## config.mk

```make
export PLATFORM = asap7
export DESIGN_NAME = rc755_flash_seq
export DESIGN_NICKNAME = d
export VERILOG_FILES = /design/src/rtl/rc755_flash_seq.sv
export SDC_FILE = /design/constraint.sdc
export NUM_CORES = 1
export LEC_CHECK = 0
export ABC_AREA = 1
export BUFFER_PORTS_ARGS = -buffer_cell BUFx2_ASAP7_75t_R
export CORE_ASPECT_RATIO = 1.1
export CORE_MARGIN = 0.5
export CORE_UTILIZATION = 57
export CORNER = TC
export CTS_CLUSTER_SIZE = 8
export DETAILED_ROUTE_END_ITERATION = 8
export PLACE_DENSITY = 0.87
export SYNTH_ARGS = -nofsm -noshare
export SYNTH_HDL_FRONTEND = slang
export SYNTH_SLANG_ARGS = --single-unit
```

## constraint.sdc

```tcl
# times in ps, capacitances in fF
create_clock -name SLT_CLOCK -period 645 [get_ports SLT_CLOCK]
set_clock_uncertainty 20 [all_clocks]
set_input_delay 0 -clock SLT_CLOCK [delete_from_list [all_inputs] [get_ports SLT_CLOCK]]
set_output_delay 0 -clock SLT_CLOCK [all_outputs]
set_load 5 [all_outputs]
```

## src/rtl/rc755_flash_seq.sv

```systemverilog
// rc755_flash_seq: command/poll sequencer for a parallel NOR flash (program, sector/chip erase, reset).
// Optional read-back verify after a byte program is enabled by defining RC755_FLASH_VERIFY_EN.
module rc755_flash_seq #(
   parameter int unsigned WE_CYC   = 2,
   parameter int unsigned RD_CYC   = 2,
   parameter logic [23:0] TO_POLLS = 24'hFFFFFF
) (
   input  logic        SLT_CLOCK,
   input  logic        SLT_RESETn,
   input  logic        req,
   input  logic [1:0]  op,
   input  logic [18:0] addr,
   input  logic [7:0]  wdata,
   output logic        busy,
   output logic        done,
   output logic        err,
   output logic [18:0] FL_A,
   output logic [7:0]  FL_DO,
   output logic        FL_DOE,
   input  logic [7:0]  FL_DI,
   output logic        FL_CEn,
   output logic        FL_WEn,
   output logic        FL_OEn
);

   localparam logic [2:0]  WE_LAST  = 3'(WE_CYC - 1);
   localparam logic [2:0]  RD_LAST  = 3'(RD_CYC - 1);
   localparam logic [18:0] A_555    = 19'h00555;
   localparam logic [18:0] A_2AA    = 19'h002AA;
   localparam logic [23:0] POLL_MAX = 24'hFFFFFF;

   typedef enum logic [2:0] {
      IDLE,
      W_SETUP,
      W_PULSE,
      W_HOLD,
      R_PULSE,
      R_GAP,
`ifdef RC755_FLASH_VERIFY_EN
      VERIFY,
`endif
      FINISH
   } state_t;

   state_t      state;
   state_t      state_n;
   state_t      succ_state;

   logic [1:0]  op_q;
   logic [18:0] addr_q;
   logic [7:0]  wdata_q;
   logic [2:0]  cyc;
   logic [2:0]  idx;
   logic [2:0]  last_idx;
   logic        abort_q;
   logic        err_q;
   logic [23:0] poll_cnt;
   logic [7:0]  dq_q;
   logic        prev_dq6;
   logic        have_prev;
   logic        retry_q;
   logic        toggled;

   logic        accept;
   logic        poll_start;
   logic        rd_sample;
   logic        retry_set;
   logic        fail;

   logic [18:0] cmd_addr;
   logic [7:0]  cmd_data;

`ifdef RC755_FLASH_VERIFY_EN
   logic        vfy_q;
   logic        vfy_sample;
`else
   logic        unused_dq;
   assign unused_dq = ^{dq_q[7], dq_q[4:0]};
`endif

   assign toggled = dq_q[6] ^ prev_dq6;

   // Abort recovery is always a single 000/F0 write; otherwise the length depends on the op.
   always_comb begin
      last_idx = 3'd0;
      if (!abort_q) begin
         case (op_q)
            2'b00:   last_idx = 3'd3;
            2'b01,
            2'b10:   last_idx = 3'd5;
            default: last_idx = 3'd0;
         endcase
      end
   end

   // Unlock/command tables indexed by the write-cycle counter.
   always_comb begin
      cmd_addr = 19'h00000;
      cmd_data = 8'hF0;
      if (!abort_q) begin
         case (op_q)
            2'b00: begin
               case (idx)
                  3'd0:    begin cmd_addr = A_555;  cmd_data = 8'hAA;   end
                  3'd1:    begin cmd_addr = A_2AA;  cmd_data = 8'h55;   end
                  3'd2:    begin cmd_addr = A_555;  cmd_data = 8'hA0;   end
                  default: begin cmd_addr = addr_q; cmd_data = wdata_q; end
               endcase
            end
            2'b01,
            2'b10: begin
               case (idx)
                  3'd0, 3'd3: begin cmd_addr = A_555; cmd_data = 8'hAA; end
                  3'd1, 3'd4: begin cmd_addr = A_2AA; cmd_data = 8'h55; end
                  3'd2:       begin cmd_addr = A_555; cmd_data = 8'h80; end
                  default: begin
                     if (op_q == 2'b01) begin
                        cmd_addr = addr_q;
                        cmd_data = 8'h30;
                     end else begin
                        cmd_addr = A_555;
                        cmd_data = 8'h10;
                     end
                  end
               endcase
            end
            default: begin
               cmd_addr = 19'h00000;
               cmd_data = 8'hF0;
            end
         endcase
      end
   end

   // Where a successful poll leads: straight to FINISH unless a program needs read-back.
   always_comb begin
      succ_state = FINISH;
`ifdef RC755_FLASH_VERIFY_EN
      if (op_q == 2'b00) succ_state = VERIFY;
`endif
   end

   always_ff @(posedge SLT_CLOCK or negedge SLT_RESETn) begin
      if (!SLT_RESETn) state <= IDLE;
      else             state <= state_n;
   end

   // Next-state decode; R_GAP judges the read just captured in dq_q against the one before.
   always_comb begin
      state_n    = state;
      accept     = 1'b0;
      poll_start = 1'b0;
      rd_sample  = 1'b0;
      retry_set  = 1'b0;
      fail       = 1'b0;
`ifdef RC755_FLASH_VERIFY_EN
      vfy_sample = 1'b0;
`endif
      case (state)
         IDLE: begin
            if (req) begin
               accept  = 1'b1;
               state_n = W_SETUP;
            end
         end
         W_SETUP: state_n = W_PULSE;
         W_PULSE: begin
            if (cyc == WE_LAST) state_n = W_HOLD;
         end
         W_HOLD: begin
            if (idx != last_idx) begin
               state_n = W_SETUP;
            end else if (abort_q || op_q == 2'b11) begin
               state_n = FINISH;
            end else begin
               poll_start = 1'b1;
               state_n    = R_PULSE;
            end
         end
         R_PULSE: begin
            if (cyc == RD_LAST) begin
               rd_sample = 1'b1;
               state_n   = R_GAP;
            end
         end
         R_GAP: begin
            state_n = R_PULSE;
            if (have_prev && !toggled)
               state_n = succ_state;
            else if (retry_q)
               fail = 1'b1;
            else if (have_prev && dq_q[5])
               retry_set = 1'b1;
            else if (poll_cnt >= TO_POLLS)
               fail = 1'b1;
`ifdef RC755_FLASH_VERIFY_EN
            if (vfy_q) begin
               retry_set = 1'b0;
               fail      = (dq_q != wdata_q);
               state_n   = FINISH;
            end
`endif
            if (fail) state_n = W_SETUP;
         end
`ifdef RC755_FLASH_VERIFY_EN
         VERIFY: begin
            if (cyc == RD_LAST) begin
               vfy_sample = 1'b1;
               state_n    = R_GAP;
            end
         end
`endif
         FINISH:  state_n = IDLE;
         default: state_n = IDLE;
      endcase
   end

   // Datapath: latched request, cycle/command counters and the polling history.
   always_ff @(posedge SLT_CLOCK or negedge SLT_RESETn) begin
      if (!SLT_RESETn) begin
         op_q      <= 2'b00;
         addr_q    <= 19'h00000;
         wdata_q   <= 8'h00;
         cyc       <= 3'd0;
         idx       <= 3'd0;
         abort_q   <= 1'b0;
         err_q     <= 1'b0;
         poll_cnt  <= 24'h000000;
         dq_q      <= 8'h00;
         prev_dq6  <= 1'b0;
         have_prev <= 1'b0;
         retry_q   <= 1'b0;
`ifdef RC755_FLASH_VERIFY_EN
         vfy_q     <= 1'b0;
`endif
      end else begin
         cyc <= (state_n != state) ? 3'd0 : cyc + 3'd1;
         if (accept) begin
            op_q    <= op;
            addr_q  <= addr;
            wdata_q <= wdata;
            err_q   <= 1'b0;
            abort_q <= 1'b0;
            idx     <= 3'd0;
         end
         if (state == W_HOLD && state_n == W_SETUP)
            idx <= idx + 3'd1;
         if (poll_start) begin
            poll_cnt  <= 24'h000000;
            have_prev <= 1'b0;
            retry_q   <= 1'b0;
`ifdef RC755_FLASH_VERIFY_EN
            vfy_q     <= 1'b0;
`endif
         end
         if (rd_sample) begin
            dq_q <= FL_DI;
            if (poll_cnt != POLL_MAX) poll_cnt <= poll_cnt + 24'd1;
         end
`ifdef RC755_FLASH_VERIFY_EN
         if (vfy_sample) begin
            dq_q  <= FL_DI;
            vfy_q <= 1'b1;
         end
`endif
         if (state == R_GAP) begin
            prev_dq6  <= dq_q[6];
            have_prev <= 1'b1;
            if (retry_set) retry_q <= 1'b1;
         end
         if (fail) begin
            err_q   <= 1'b1;
            abort_q <= 1'b1;
            idx     <= 3'd0;
         end
      end
   end

   // Strobes decode straight from state so reset parks the bus idle without waiting for a clock.
   always_comb begin
      FL_CEn = 1'b1;
      FL_WEn = 1'b1;
      FL_OEn = 1'b1;
      FL_DOE = 1'b0;
      FL_A   = 19'h00000;
      FL_DO  = 8'h00;
      case (state)
         W_SETUP, W_PULSE, W_HOLD: begin
            FL_A   = cmd_addr;
            FL_DO  = cmd_data;
            FL_DOE = 1'b1;
            FL_CEn = (state == W_HOLD);
            FL_WEn = (state != W_PULSE);
         end
         R_PULSE: begin
            FL_A   = addr_q;
            FL_CEn = 1'b0;
            FL_OEn = 1'b0;
         end
`ifdef RC755_FLASH_VERIFY_EN
         VERIFY: begin
            FL_A   = addr_q;
            FL_CEn = 1'b0;
            FL_OEn = 1'b0;
         end
`endif
         R_GAP:   FL_A = addr_q;
         default: ;
      endcase
   end

   assign busy = (state != IDLE);
   assign done = (state == FINISH);
   assign err  = err_q;

endmodule

```

After elaboration in Yosys (flattened, before gate mapping)
Index checks and enable logic that the tools add are counted.

operators by class
  reduce and logical (&&, ||, !) cells = 19
  equal/unequal tests = 19
  shift operators = 0
  $add $sub $neg = 3
  bitwise logic cells = 1
  multipliers = 0
  div/mod/pow operators = 0
  magnitude comparators = 1
  multiplexer cells = 57

operators with widths
  cell                     count
  $pmux W19 S2             4
  $mux W24                 3
  $pmux W8 S3              2
  $mux W19                 2
  $mux W3                  10
  $mux W1                  27
  $add A24 B1 Y24 const B  1
  $ge A24 B24 Y1 const B   1
  $ne A24 B24 Y1 const B   1
  $pmux W3 S6              1
  $mux W8                  2
  $pmux W8 S2              1
  $eq A3 B1 Y1 const B     4
  $eq A3 B2 Y1 const B     4
  $eq A3 B3 Y1 const B     4
  $reduce_or A2 Y1         5
  $add A3 B1 Y3 const B    2
  $logic_not A3 Y1         2
  $mux W6                  1
  $ne A3 B3 Y1             2
  $pmux W3 S2              1
  $reduce_bool A3 Y1       2
  $reduce_or A3 Y1         2
  $eq A2 B2 Y1 const B     2
  10 further kinds         14

storage, ports and cells
  word-level logic and storage cells = 112
  memories kept = 0
  RAM bits = 0
  latch bits = 0
  flip-flop bits (word level) = 73
  output and inout port bits = 34
  memory bits (read-only) = 0

Longest topological paths before layout
Gate-level depths: netlist (run 1).

  depth in word-level cells = 12
  depth in mapped cells = 12
  depth with buffers taken out = 11

Worst setup path before layout (run 1)
Ideal clock, no wire load.

  path kind = reg2reg
  from = reg state[1]
  to = reg poll_cnt[14]
  path buffers = 0
  data arrival time = 307.2 ps
  required time = 596.7 ps
  slack = 289.4 ps
  period minus slack after synthesis = 355.6 ps
  cell stages (with the launch flop) = 10
  setup time = 28.3 ps
  cell sequence = DFFASRHQNx1 INVx2 NOR2x2 NAND2x2 NOR2x1 AND2x2 INVx4 NOR2x1 AO21x1 OAI21x1

on the way
  word-level cells in the longest chain between the ends = 5

ends and longest elaborated chain
  item                      RTL line  RTL
  start: declaration        45        state_t state;
  start signal: assignment  145       else state <= state_n;
  $eq A3 B2 Y1              159       case (state)
  $mux W1                   159
  $mux W24                  248       if (poll_start) begin
  $mux W24                  258       if (poll_cnt != POLL_MAX) poll_cnt <= poll_cnt + 24'd1;
  $mux W24 (*)              256       if (rd_sample) begin
  end signal: assignment    258
  end: declaration          57        logic [23:0] poll_cnt;

Every way passes the cells marked *; elsewhere a longest branch is shown, timed or not.
A chain may end at the register's enable or synchronous reset.

Final worst setup path (run 1)
  from = reg state[2]
  to = out FL_A[7]

on the way
  word-level cells in the longest chain between the ends = 3

ends and longest elaborated chain
  item                                                         RTL line  RTL
  $eq A3 B2 Y1 (tied with other cells)                         287       case (state)
  $reduce_or A3 Y1 / $reduce_or A2 Y1 (equally long branches)  n/a
  $pmux W19 S2 (*)                                             287
  end: declaration                                             17        output logic [18:0] FL_A,

Marks and branches as above.

==> metrics, run 1 <==
outcome complete, no violations; dpl cells between 600 and 700; layout-stage area growth over the synthesis result 36.1%; vias 5256; I/O pin cnt 74; CTS H-tree depth 3; global-route wire length before repair ~2300 um; maximum fanout along the worst path 10; aggregate negative setup slack 0 ps; cell leakage power around 58 nW; DR DRC count 0; vertical die dimension 11.7 um; min cycle time layout approximately 480 ps; final worst slack approximately 160 ps; critical path class flip-flop to output pin; Post-Syn Area approximately 60 um2; clock latency on the worst-skew pair 68 ps; count of routing violations after the opening detailed-route iteration 140; Worst setup SP type flip-flop; Port-buffer cells 67; Yosys Warn Count 1; wire length reported by the detailed router approximately 1500 um; commonest non-fill, non-tap cell in the layout BUFx2_ASAP7_75t_R; share of cells above drive strength 1 0.406; number of global-route vias before repair around 4800; number of antenna repair diodes 0; RD Place Congestion ~0.6; overall global routing resource usage 0.143; final core utilization 0.794; Num Clock Sinks just under 70; area share of the largest cell type after synthesis 0.432; largest area contributor in the synthesized netlist DFFASRHQNx1_ASAP7_75t_R; CTS max path bufs 2; pin slew with the least headroom to its limit around 200 ps; number of setup buffers added after CTS 0; unrepaired setup endpoints after global routing false; Register-to-Register Path Depth 8; critical path capture point type output pin; clock-pin slew on the worst setup and hold paths roughly 37 ps; final worst-path cycle share 0.750; maximum operating frequency approximately 2.1 GHz; final slew viol count 0; number of placement rows 39; Starting Density 0.584; DRT Pass-1 Iters 4; hold crit path type input pin to async pin; DRT M2 WL roughly 440 um; Syn Area/Cell 0.136 um2; total power divided by cell area about 9600 nW/um2; routed wire length per instance between 1.5 and 2 um; largest cells by area after synthesis DFFASRHQNx1_ASAP7_75t_R, NOR2x1_ASAP7_75t_R, AO21x1_ASAP7_75t_R, INVx1_ASAP7_75t_R, NAND2x1_ASAP7_75t_R; CTS tree built; max-capacitance violation count 0; pre-CTS setup slack approximately 250 ps; pin count of the biggest net entering global routing 47; Yosys cell types 37; Storage cell area between 20 and 30 um2; #FFs+latches synth a little under 70; arrival time at the worst endpoint between 400 and 500 ps; Slew HR 0.377; HPWL after DPL around 800 um; Root Driver BUFx2_ASAP7_75t_R; Layout Cells excl Fill between 800 and 900; CTS buffer count 9; minimum setup slack among reg-to-reg paths approximately 240 ps; number of failing setup endpoints in the final timing report 0; area used by multi-input combinational logic approximately 30 um2; sequential share of the synthesized area 0.432; most frequent cells in the layout BUFx2_ASAP7_75t_R, NOR2x1_ASAP7_75t_R, DFFASRHQNx1_ASAP7_75t_R, TIEHIx1_ASAP7_75t_R, AO21x1_ASAP7_75t_R; residual antenna-violating net count after detailed routing 0; sum of M4 wire segment lengths after detailed routing roughly 200 um; final hold violation count 0; M3 Routed Length around 840 um; gate count of the mapped netlist 440; Core Area roughly 100 um2; critical path required time 625 ps; end of the worst register-to-register path poll_cnt[4]; count of fill cells added during filler insertion 409; total congestion overflow after global routing 0; R2R Path Start op_q[0]; post-detailed-route via-to-cell ratio between 6 and 7; number of nets in the layout roughly 770; die width ~11 um; number of resized instances in the post-cts repair step 0; Die Footprint roughly 130 um2; # hold bufs at CTS roughly 130; Max VDD drop approximately 5.5 mV
where the power goes:
part / switching [mW] / total (mW) / internal, mW
clock: 0.0463 / 0.0840 / 0.0377
combinational: 0.286 / 0.499 / 0.213
sequential: 0.0403 / 0.196 / 0.155
stage by stage:
step / hold WS, ps / instance area [um2] / total power [mW]
CTS: -22.3 / 80.0 / 0.754
finish: 3.50 / 81.3 / 0.779
detailed placement: 4.70 / 68.8 / 0.626
global route: 3.83 / 81.3 / 0.800
floorplan: -41.2 / 62.7 / 0.551
global placement: 4.46 / 68.8 / 0.619
layout make-up:
type	count	area share
clock buffers	14	0.0174
clock inverters	2	0.00197
inverters	63	0.0361
multi-input cells	298	0.367
flip-flops and latches	68	0.317
well taps	78	0.0280
tie cells	68	0.0366
repair buffers	218	0.196
state kept, by name, summed over array words and instances, names as in the netlist:
signal and cells:
err 1, poll_cnt 24, retry_q 1, state 3, addr_q 19, idx 3
cyc 3, have_prev 1, dq_q 2, wdata_q 8, op_q 2, prev_dq6 1
kinds of logic after synthesis:
kind of cell | count (synthesis) | synth area share
AND/OR/NAND/NOR | 173 | 0.278
AO/OA/AOI/OAI | 114 | 0.192
buffers and inverters | 73 | 0.0681
flip-flops | 68 | 0.432
XOR/XNOR | 11 | 0.0295
other | 1 | 0.000732
worst max-delay path, cell delays in order (launching register included):
cell	delay [ps]
DFFASRHQNx1_ASAP7_75t_R	85
INVx1_ASAP7_75t_R	35
AO21x1_ASAP7_75t_R	42
NOR2x1_ASAP7_75t_R	44
INVx1_ASAP7_75t_R	36
AO21x1_ASAP7_75t_R	23
AND2x2_ASAP7_75t_R	40
INVx1_ASAP7_75t_R	31
AO21x1_ASAP7_75t_R	30
BUFx2_ASAP7_75t_R	28
Yosys cell counts (all sizes together):
cell / count
AO22: 6
AND4: 1
NOR2: 72
OR4: 2
INV: 63
AO32: 2
BUF: 10
TIEHI: 1
OAI22: 1
AND3: 33
AND2: 13
DFFASRHQN: 68
OR3: 7
XNOR2: 2
OAI21: 11
AO21: 66
NOR3: 5
AOI21: 12
OR2: 4
NAND3: 5
XOR2: 9
OA211: 2
OA21: 11
NAND2: 31
AOI211: 2
AOI22: 1
how the worst max path moves through the flow:
stage               cells past startpoint     start      endpoint  slack (ps)
floorplan                               9  state[1]  poll_cnt[14]         289
global placement                        9  state[2]       FL_A[7]         254
detailed placement                      9  state[2]       FL_A[5]         252
CTS                                     9  state[2]       FL_A[5]         176
global route                            9  state[2]       FL_A[7]         149
finish                                  9  state[2]       FL_A[7]         161
metal layers:
metal,global-route usage,share of wire,up-vias
M1,-,-,1938
M2,0.310,0.29,2736
M3,0.312,0.55,517
M4,0.0374,0.13,65
M5,0.0403,0.033,0
M6,0,0,0
M7,0,0,-
Note: power is estimated with default switching activity, not from simulation.
==> run 2: changes to the inputs <==
clock period = 470 ps   (was 645 ps; I/O delays follow)
==> run 2 against run 1 <==
  * Die area unchanged
  * Clock-buffer cell count unchanged
  * Cell count up 1.7%
  * Flip-flop and latch count unchanged
  * Total power up 41%
  * Largest cell class unchanged
==> metrics, run 2 (same netlist as run 1, synthesis figures left out) <==
largest registers poll_cnt (24), addr_q (19), wdata_q (8); wire length reported by the detailed router 1670 um (+9.1%); top routing layer used M5; sum of M4 wire segment lengths after detailed routing 196 um (-2.5%); max-capacitance violation count 0 (unchanged); clock-pin slew on the worst setup and hold paths 38 ps (about the same); die width 10.8 um (unchanged); Slew HR 0.408 (+0.0306); Starting Density 0.584 (unchanged); overall global routing resource usage 0.149 (+0.00570); vertical die dimension 11.7 um (unchanged); Storage cell area 25.8 um2 (unchanged); Port-buffer cells 67 (unchanged); routed wire length per instance 2.03 um (+7.3%); area used by multi-input combinational logic 29.9 um2 (+0.24%); clock latency on the worst-skew pair 67 ps (about the same); DRT Pass-1 Iters 4 (unchanged); R2R Path Start op_q[0]; post-layout power 1.10 mW (+41%); DR DRC count 0 (unchanged); share of cells above drive strength 1 0.423 (+0.0165); M3 Routed Length 932 um (+11%); critical path capture point type output pin; final worst slack 13.4 ps (-148 ps); vias 5445 (+3.6%); total power divided by cell area 13300 nW/um2 (+38%); final slew viol count 0 (unchanged); pin slew with the least headroom to its limit 189 ps (-9.80 ps); pin count of the biggest net entering global routing 43 (-8.5%); pre-CTS setup slack 69.6 ps (-182 ps); critical path required time 450 ps (-175 ps); HPWL after DPL 807 um (+3.6%); worst setup path startpoint state[2]; min cycle time layout 457 ps; critical path class flip-flop to output pin; Largest register FFs 24 (unchanged); unrepaired setup endpoints after global routing false; count of routing violations after the opening detailed-route iteration 125 (-11%); number of antenna repair diodes 0 (unchanged); hold crit path type input pin to flip-flop; launch instance of the worst min-delay path addr[0]; maximum fanout along the worst path 10 (unchanged); CTS buffer count 9 (unchanged); commonest non-fill, non-tap cell in the layout BUFx2_ASAP7_75t_R; crit-path max cell delay 88 ps (+2 ps); layout-stage area growth over the synthesis result 38.4%; RD Place Congestion 0.572 (-2.6%); outcome complete, no violations; final core utilization 0.808 (+0.0135); CTS max path bufs 2 (unchanged); number of placement rows 39 (unchanged); number of global-route vias before repair 4912 (+2.9%); CTS H-tree depth 3 (unchanged); residual antenna-violating net count after detailed routing 0 (unchanged); DRT M2 WL 473 um (+7.5%); count of fill cells added during filler insertion 385 (-5.9%); Core Area 102 um2 (unchanged); number of failing setup endpoints in the final timing report 0 (unchanged); final worst-path cycle share 0.971; post-detailed-route via-to-cell ratio 6.62 (+1.8%); CTS tree built; Max VDD drop 9.35 mV (+70%); smallest hold slack 10.0 ps (+6.51 ps); slowest stage cell, crit path DFFASRHQNx1_ASAP7_75t_R; aggregate negative setup slack 0 ps (unchanged); Worst setup SP type flip-flop; cell leakage power 60.7 nW (+4.1%); maximum operating frequency around 2.2 GHz; total congestion overflow after global routing 0 (unchanged); cells along the critical path INVx2 > AO21x2 > NOR2x2 > INVx1 > AO21x1 > AND2x2 > INVx1 > AO21x1 > BUFx2; number of nets in the layout 780 (+1.8%); most flop-heavy register poll_cnt; global-route wire length before repair 2320 um (+3.0%); arrival time at the worst endpoint 437 ps (-27 ps); I/O pin cnt 74 (unchanged); Num Clock Sinks 68 (unchanged); most frequent cells in the layout BUFx2_ASAP7_75t_R, NOR2x1_ASAP7_75t_R, DFFASRHQNx1_ASAP7_75t_R, TIEHIx1_ASAP7_75t_R, AO21x1_ASAP7_75t_R; Die Footprint 126 um2 (unchanged); final hold violation count 0 (unchanged); Root Driver BUFx2_ASAP7_75t_R
## run 2: cell types whose count changed in the layout (fill, tap and decap cells not counted), sizes merged
cell,previous run,this run
BUF,232,246
## run 2: per-layer routing
layer | up-vias | track usage
M1 | 1967 | -
M2 | 2868 | 0.309
M3 | 527 | 0.341
M4 | 83 | 0.0367
M5 | 0 | 0.0346
M6 | 0 | 0
M7 | - | 0
## run 2: cell type report
type / count / area share
Inverter: 63 / 0.0358
Tap cell: 78 / 0.0275
Timing Repair Buffer: 232 / 0.207
Clock inverter: 2 / 0.00194
Sequential cell: 68 / 0.312
Multi-Input combinational cell: 298 / 0.362
Clock buffer: 14 / 0.0180
Tie cell: 68 / 0.0360
## run 2: through the flow
stage	area, um2	instances
2_1_floorplan	62.7	507
3_3_place_gp	68.9	645
3_5_place_dp	68.9	645
4_1_cts	80.4	795
5_1_grt	82.7	823
6_report	82.7	823
## run 2: worst paths after layout
kind / to / cells after the start / slack, ps
max reg2reg: poll_cnt[4] / 8 / 64
max: FL_A[5] / 9 / 13
min: addr_q[0] / 7 / 10
min in group asynchronous: wdata_q[0] / 7 / 14
max in group asynchronous: addr_q[8] / 6 / 358
min reg2reg: poll_cnt[23] / 1 / 37
## run 2: timing repair
action / CTS / global route
setup buffers: 0 / 11
pin swaps: 0 / 0
endpoints found under the setup margin: 5 / 5
gates resized for setup: 1 / 3
endpoints found under the hold margin: 75 / 20
hold buffers: 134 / 17
## run 2: where the power goes
part	internal (mW)	switching, mW
logic	0.305	0.403
clock network	0.0550	0.0648
registers	0.213	0.0550
## run 2: critical path, delay by kind of cell, from the launching register on
kind            cells  cell delay (ps)
flops               1               88
compound gates      3               88
buf+inv             4              117
simple gates        2               69
==> run 3: changes to the inputs <==
CORE_MARGIN = default   (was 0.5)
==> run 3 against run 2 <==
  * Critical path depth did not move
  * Combinational power shrank 1%
  * Core utilization down 0.53 points
  * Die area up 19%
  * Sequential share of layout area up 0.20 points
  * Cell count shrank 0.36%
  * Flip-flop and latch count stayed put
  * Global-route usage fell by 2.7 points
==> metrics, run 3 (same netlist as run 1, synthesis figures left out) <==
outcome complete, no violations; number of placement rows 39 (unchanged); DRT M2 WL 452 um (-4.4%); Layout Cells excl Fill 820 (-0.36%); final slew viol count 0 (unchanged); count of routing violations after the opening detailed-route iteration 140 (+12%); vias 5474 (+0.53%); dpl cells 644 (-0.16%); number of antenna repair diodes 0 (unchanged); hold crit path type input pin to flip-flop; cell leakage power 60.0 nW (-1.2%); most flop-heavy register poll_cnt; launch instance of the worst min-delay path addr[7]; CTS buffer count 9 (unchanged); final worst-path cycle share 0.977 (+0.00510); most frequent cells in the layout BUFx2_ASAP7_75t_R, NOR2x1_ASAP7_75t_R, DFFASRHQNx1_ASAP7_75t_R, TIEHIx1_ASAP7_75t_R, AO21x1_ASAP7_75t_R; pin slew with the least headroom to its limit 231 ps (+41.1 ps); Worst setup SP type flip-flop; clock-pin slew on the worst setup and hold paths 34 ps (-4 ps); CTS tree built; critical path required time 450 ps (about the same); residual antenna-violating net count after detailed routing 0 (unchanged); critical path class flip-flop to output pin; critical path capture point type output pin; pin count of the biggest net entering global routing 49 (+14%); max-capacitance violation count 0 (unchanged); Port-buffer cells 67 (unchanged); Num Clock Sinks 68 (unchanged); smallest hold slack 7.96 ps (-2.05 ps); top routing layer used M5; Max VDD drop 8.35 mV (-11%); Starting Density 0.584 (unchanged); routed wire length per instance 1.95 um (-4.1%); count of fill cells added during filler insertion 387 (+0.52%); CTS H-tree depth 3 (unchanged); Root Driver BUFx2_ASAP7_75t_R; total power divided by cell area 13000 nW/um2 (-1.8%); layout-stage area growth over the synthesis result 37.5%; maximum operating frequency 2.18 GHz (-0.52%); cell area after placement 68.9 um2 (-0.13%); total congestion overflow after global routing 0 (unchanged); Largest register FFs 24 (unchanged); number of nets in the layout 778 (-0.26%); RD Place Congestion 0.577 (+0.86%); vertical die dimension 12.7 um (+8.5%); I/O pin cnt 74 (unchanged); number of failing setup endpoints in the final timing report 0 (unchanged); commonest non-fill, non-tap cell in the layout BUFx2_ASAP7_75t_R; final hold violation count 0 (unchanged); overall global routing resource usage 0.122 (-0.0269); share of cells above drive strength 1 0.416 (-0.00638); DRT Pass-1 Iters 4 (unchanged); M3 Routed Length 854 um (-8.4%); Core Area 102 um2 (unchanged); arrival time at the worst endpoint 439 ps (+2 ps); Die Footprint 150 um2 (+19%); min cycle time layout 459 ps (+2.40 ps); post-detailed-route via-to-cell ratio 6.68 (+0.90%); post-route standard cell area excluding fillers 82.1 um2 (-0.65%); Slew HR 0.279 (-0.129); R2R Path Start op_q[0]; largest registers poll_cnt (24), addr_q (19), wdata_q (8); global-route wire length before repair 2330 um (+0.52%); DR DRC count 0 (unchanged); HPWL after DPL 812 um (+0.66%); sum of M4 wire segment lengths after detailed routing 218 um (+11%); die width 11.8 um (+9.3%); worst setup path startpoint idx[0]; final core utilization 0.802 (-0.00527); clock latency on the worst-skew pair 68 ps (about the same); maximum fanout along the worst path 9 (-1); number of global-route vias before repair 4881 (-0.63%); CTS max path bufs 2 (unchanged); wire length reported by the detailed router 1600 um (-4.5%)
==> run 3: changes by cell type in the layout (fill, tap and decap cells not counted), sizes merged <==
| cell | before | now |
|---|---|---|
| BUF | 246 | 244 |
| INV | 65 | 64 |
==> run 3: power breakdown <==
part,switching [mW],internal (mW)
registers,0.0546,0.213
logic,0.400,0.300
clock network,0.0597,0.0421
total,0.514,0.556
==> run 3: area by class of cell <==
class / instances / area [um2] / area share
sequential: 68 / 25.8 / 0.314
inverter: 63 / 2.93 / 0.0357
tap: 78 / 2.27 / 0.0277
clock buffer: 14 / 1.25 / 0.0153
timing repair buffer: 230 / 16.9 / 0.206
tie: 68 / 2.97 / 0.0362
multi-input combinational: 298 / 29.9 / 0.364
clock inverter: 1 / 0.0729 / 0.000888
==> run 3: stage by stage <==
| step | total power [mW] | worst slack (ps) | TNS (ps) |
|---|---|---|---|
| detailed placement | 0.861 | 75.8 | 0 |
| global route | 1.10 | -4.30 | -11.1 |
| global placement | 0.852 | 83.1 | 0 |
| CTS | 1.02 | 1.69 | 0 |
| finish | 1.07 | 11.0 | 0 |
| floorplan | 0.756 | 114 | 0 |
==> run 3: repair_timing <==
| action | in CTS | in global routing |
|---|---|---|
| hold buffers | 133 | 18 |
| endpoints found under the hold margin | 81 | 9 |
| endpoints found under the setup margin | 0 | 5 |
| gates resized for setup | 0 | 1 |
| setup buffers | 0 | 10 |
==> run 3: critical path, cell delays in order, from the launching register on <==
cell and delay, ps:
DFFASRHQNx1_ASAP7_75t_R 94, INVx1_ASAP7_75t_R 25, AO21x1_ASAP7_75t_R 25, AND2x2_ASAP7_75t_R 21, INVx1_ASAP7_75t_R 39, AO21x1_ASAP7_75t_R 31, AND2x2_ASAP7_75t_R 42, INVx1_ASAP7_75t_R 33
AO21x1_ASAP7_75t_R 31, BUFx2_ASAP7_75t_R 28
==> run 3: path summary, 6_finish.rpt <==
check                               end  slack [ps]  cells past startpoint
min in group asynchronous    addr_q[17]          10                      7
setup / recovery                FL_A[1]          11                      9
setup reg to reg            poll_cnt[4]          80                      8
hold reg to reg            poll_cnt[23]          39                      1
hold / removal                addr_q[7]           8                      7
max in group asynchronous  poll_cnt[12]         345                      6
==> run 3: routing by layer <==
layer  vias up  GRT usage
M2        2854      0.245
M6           0          0
M5           0     0.0351
M3         578      0.274
M1        1961          -
M7           -          0
M4          81     0.0384
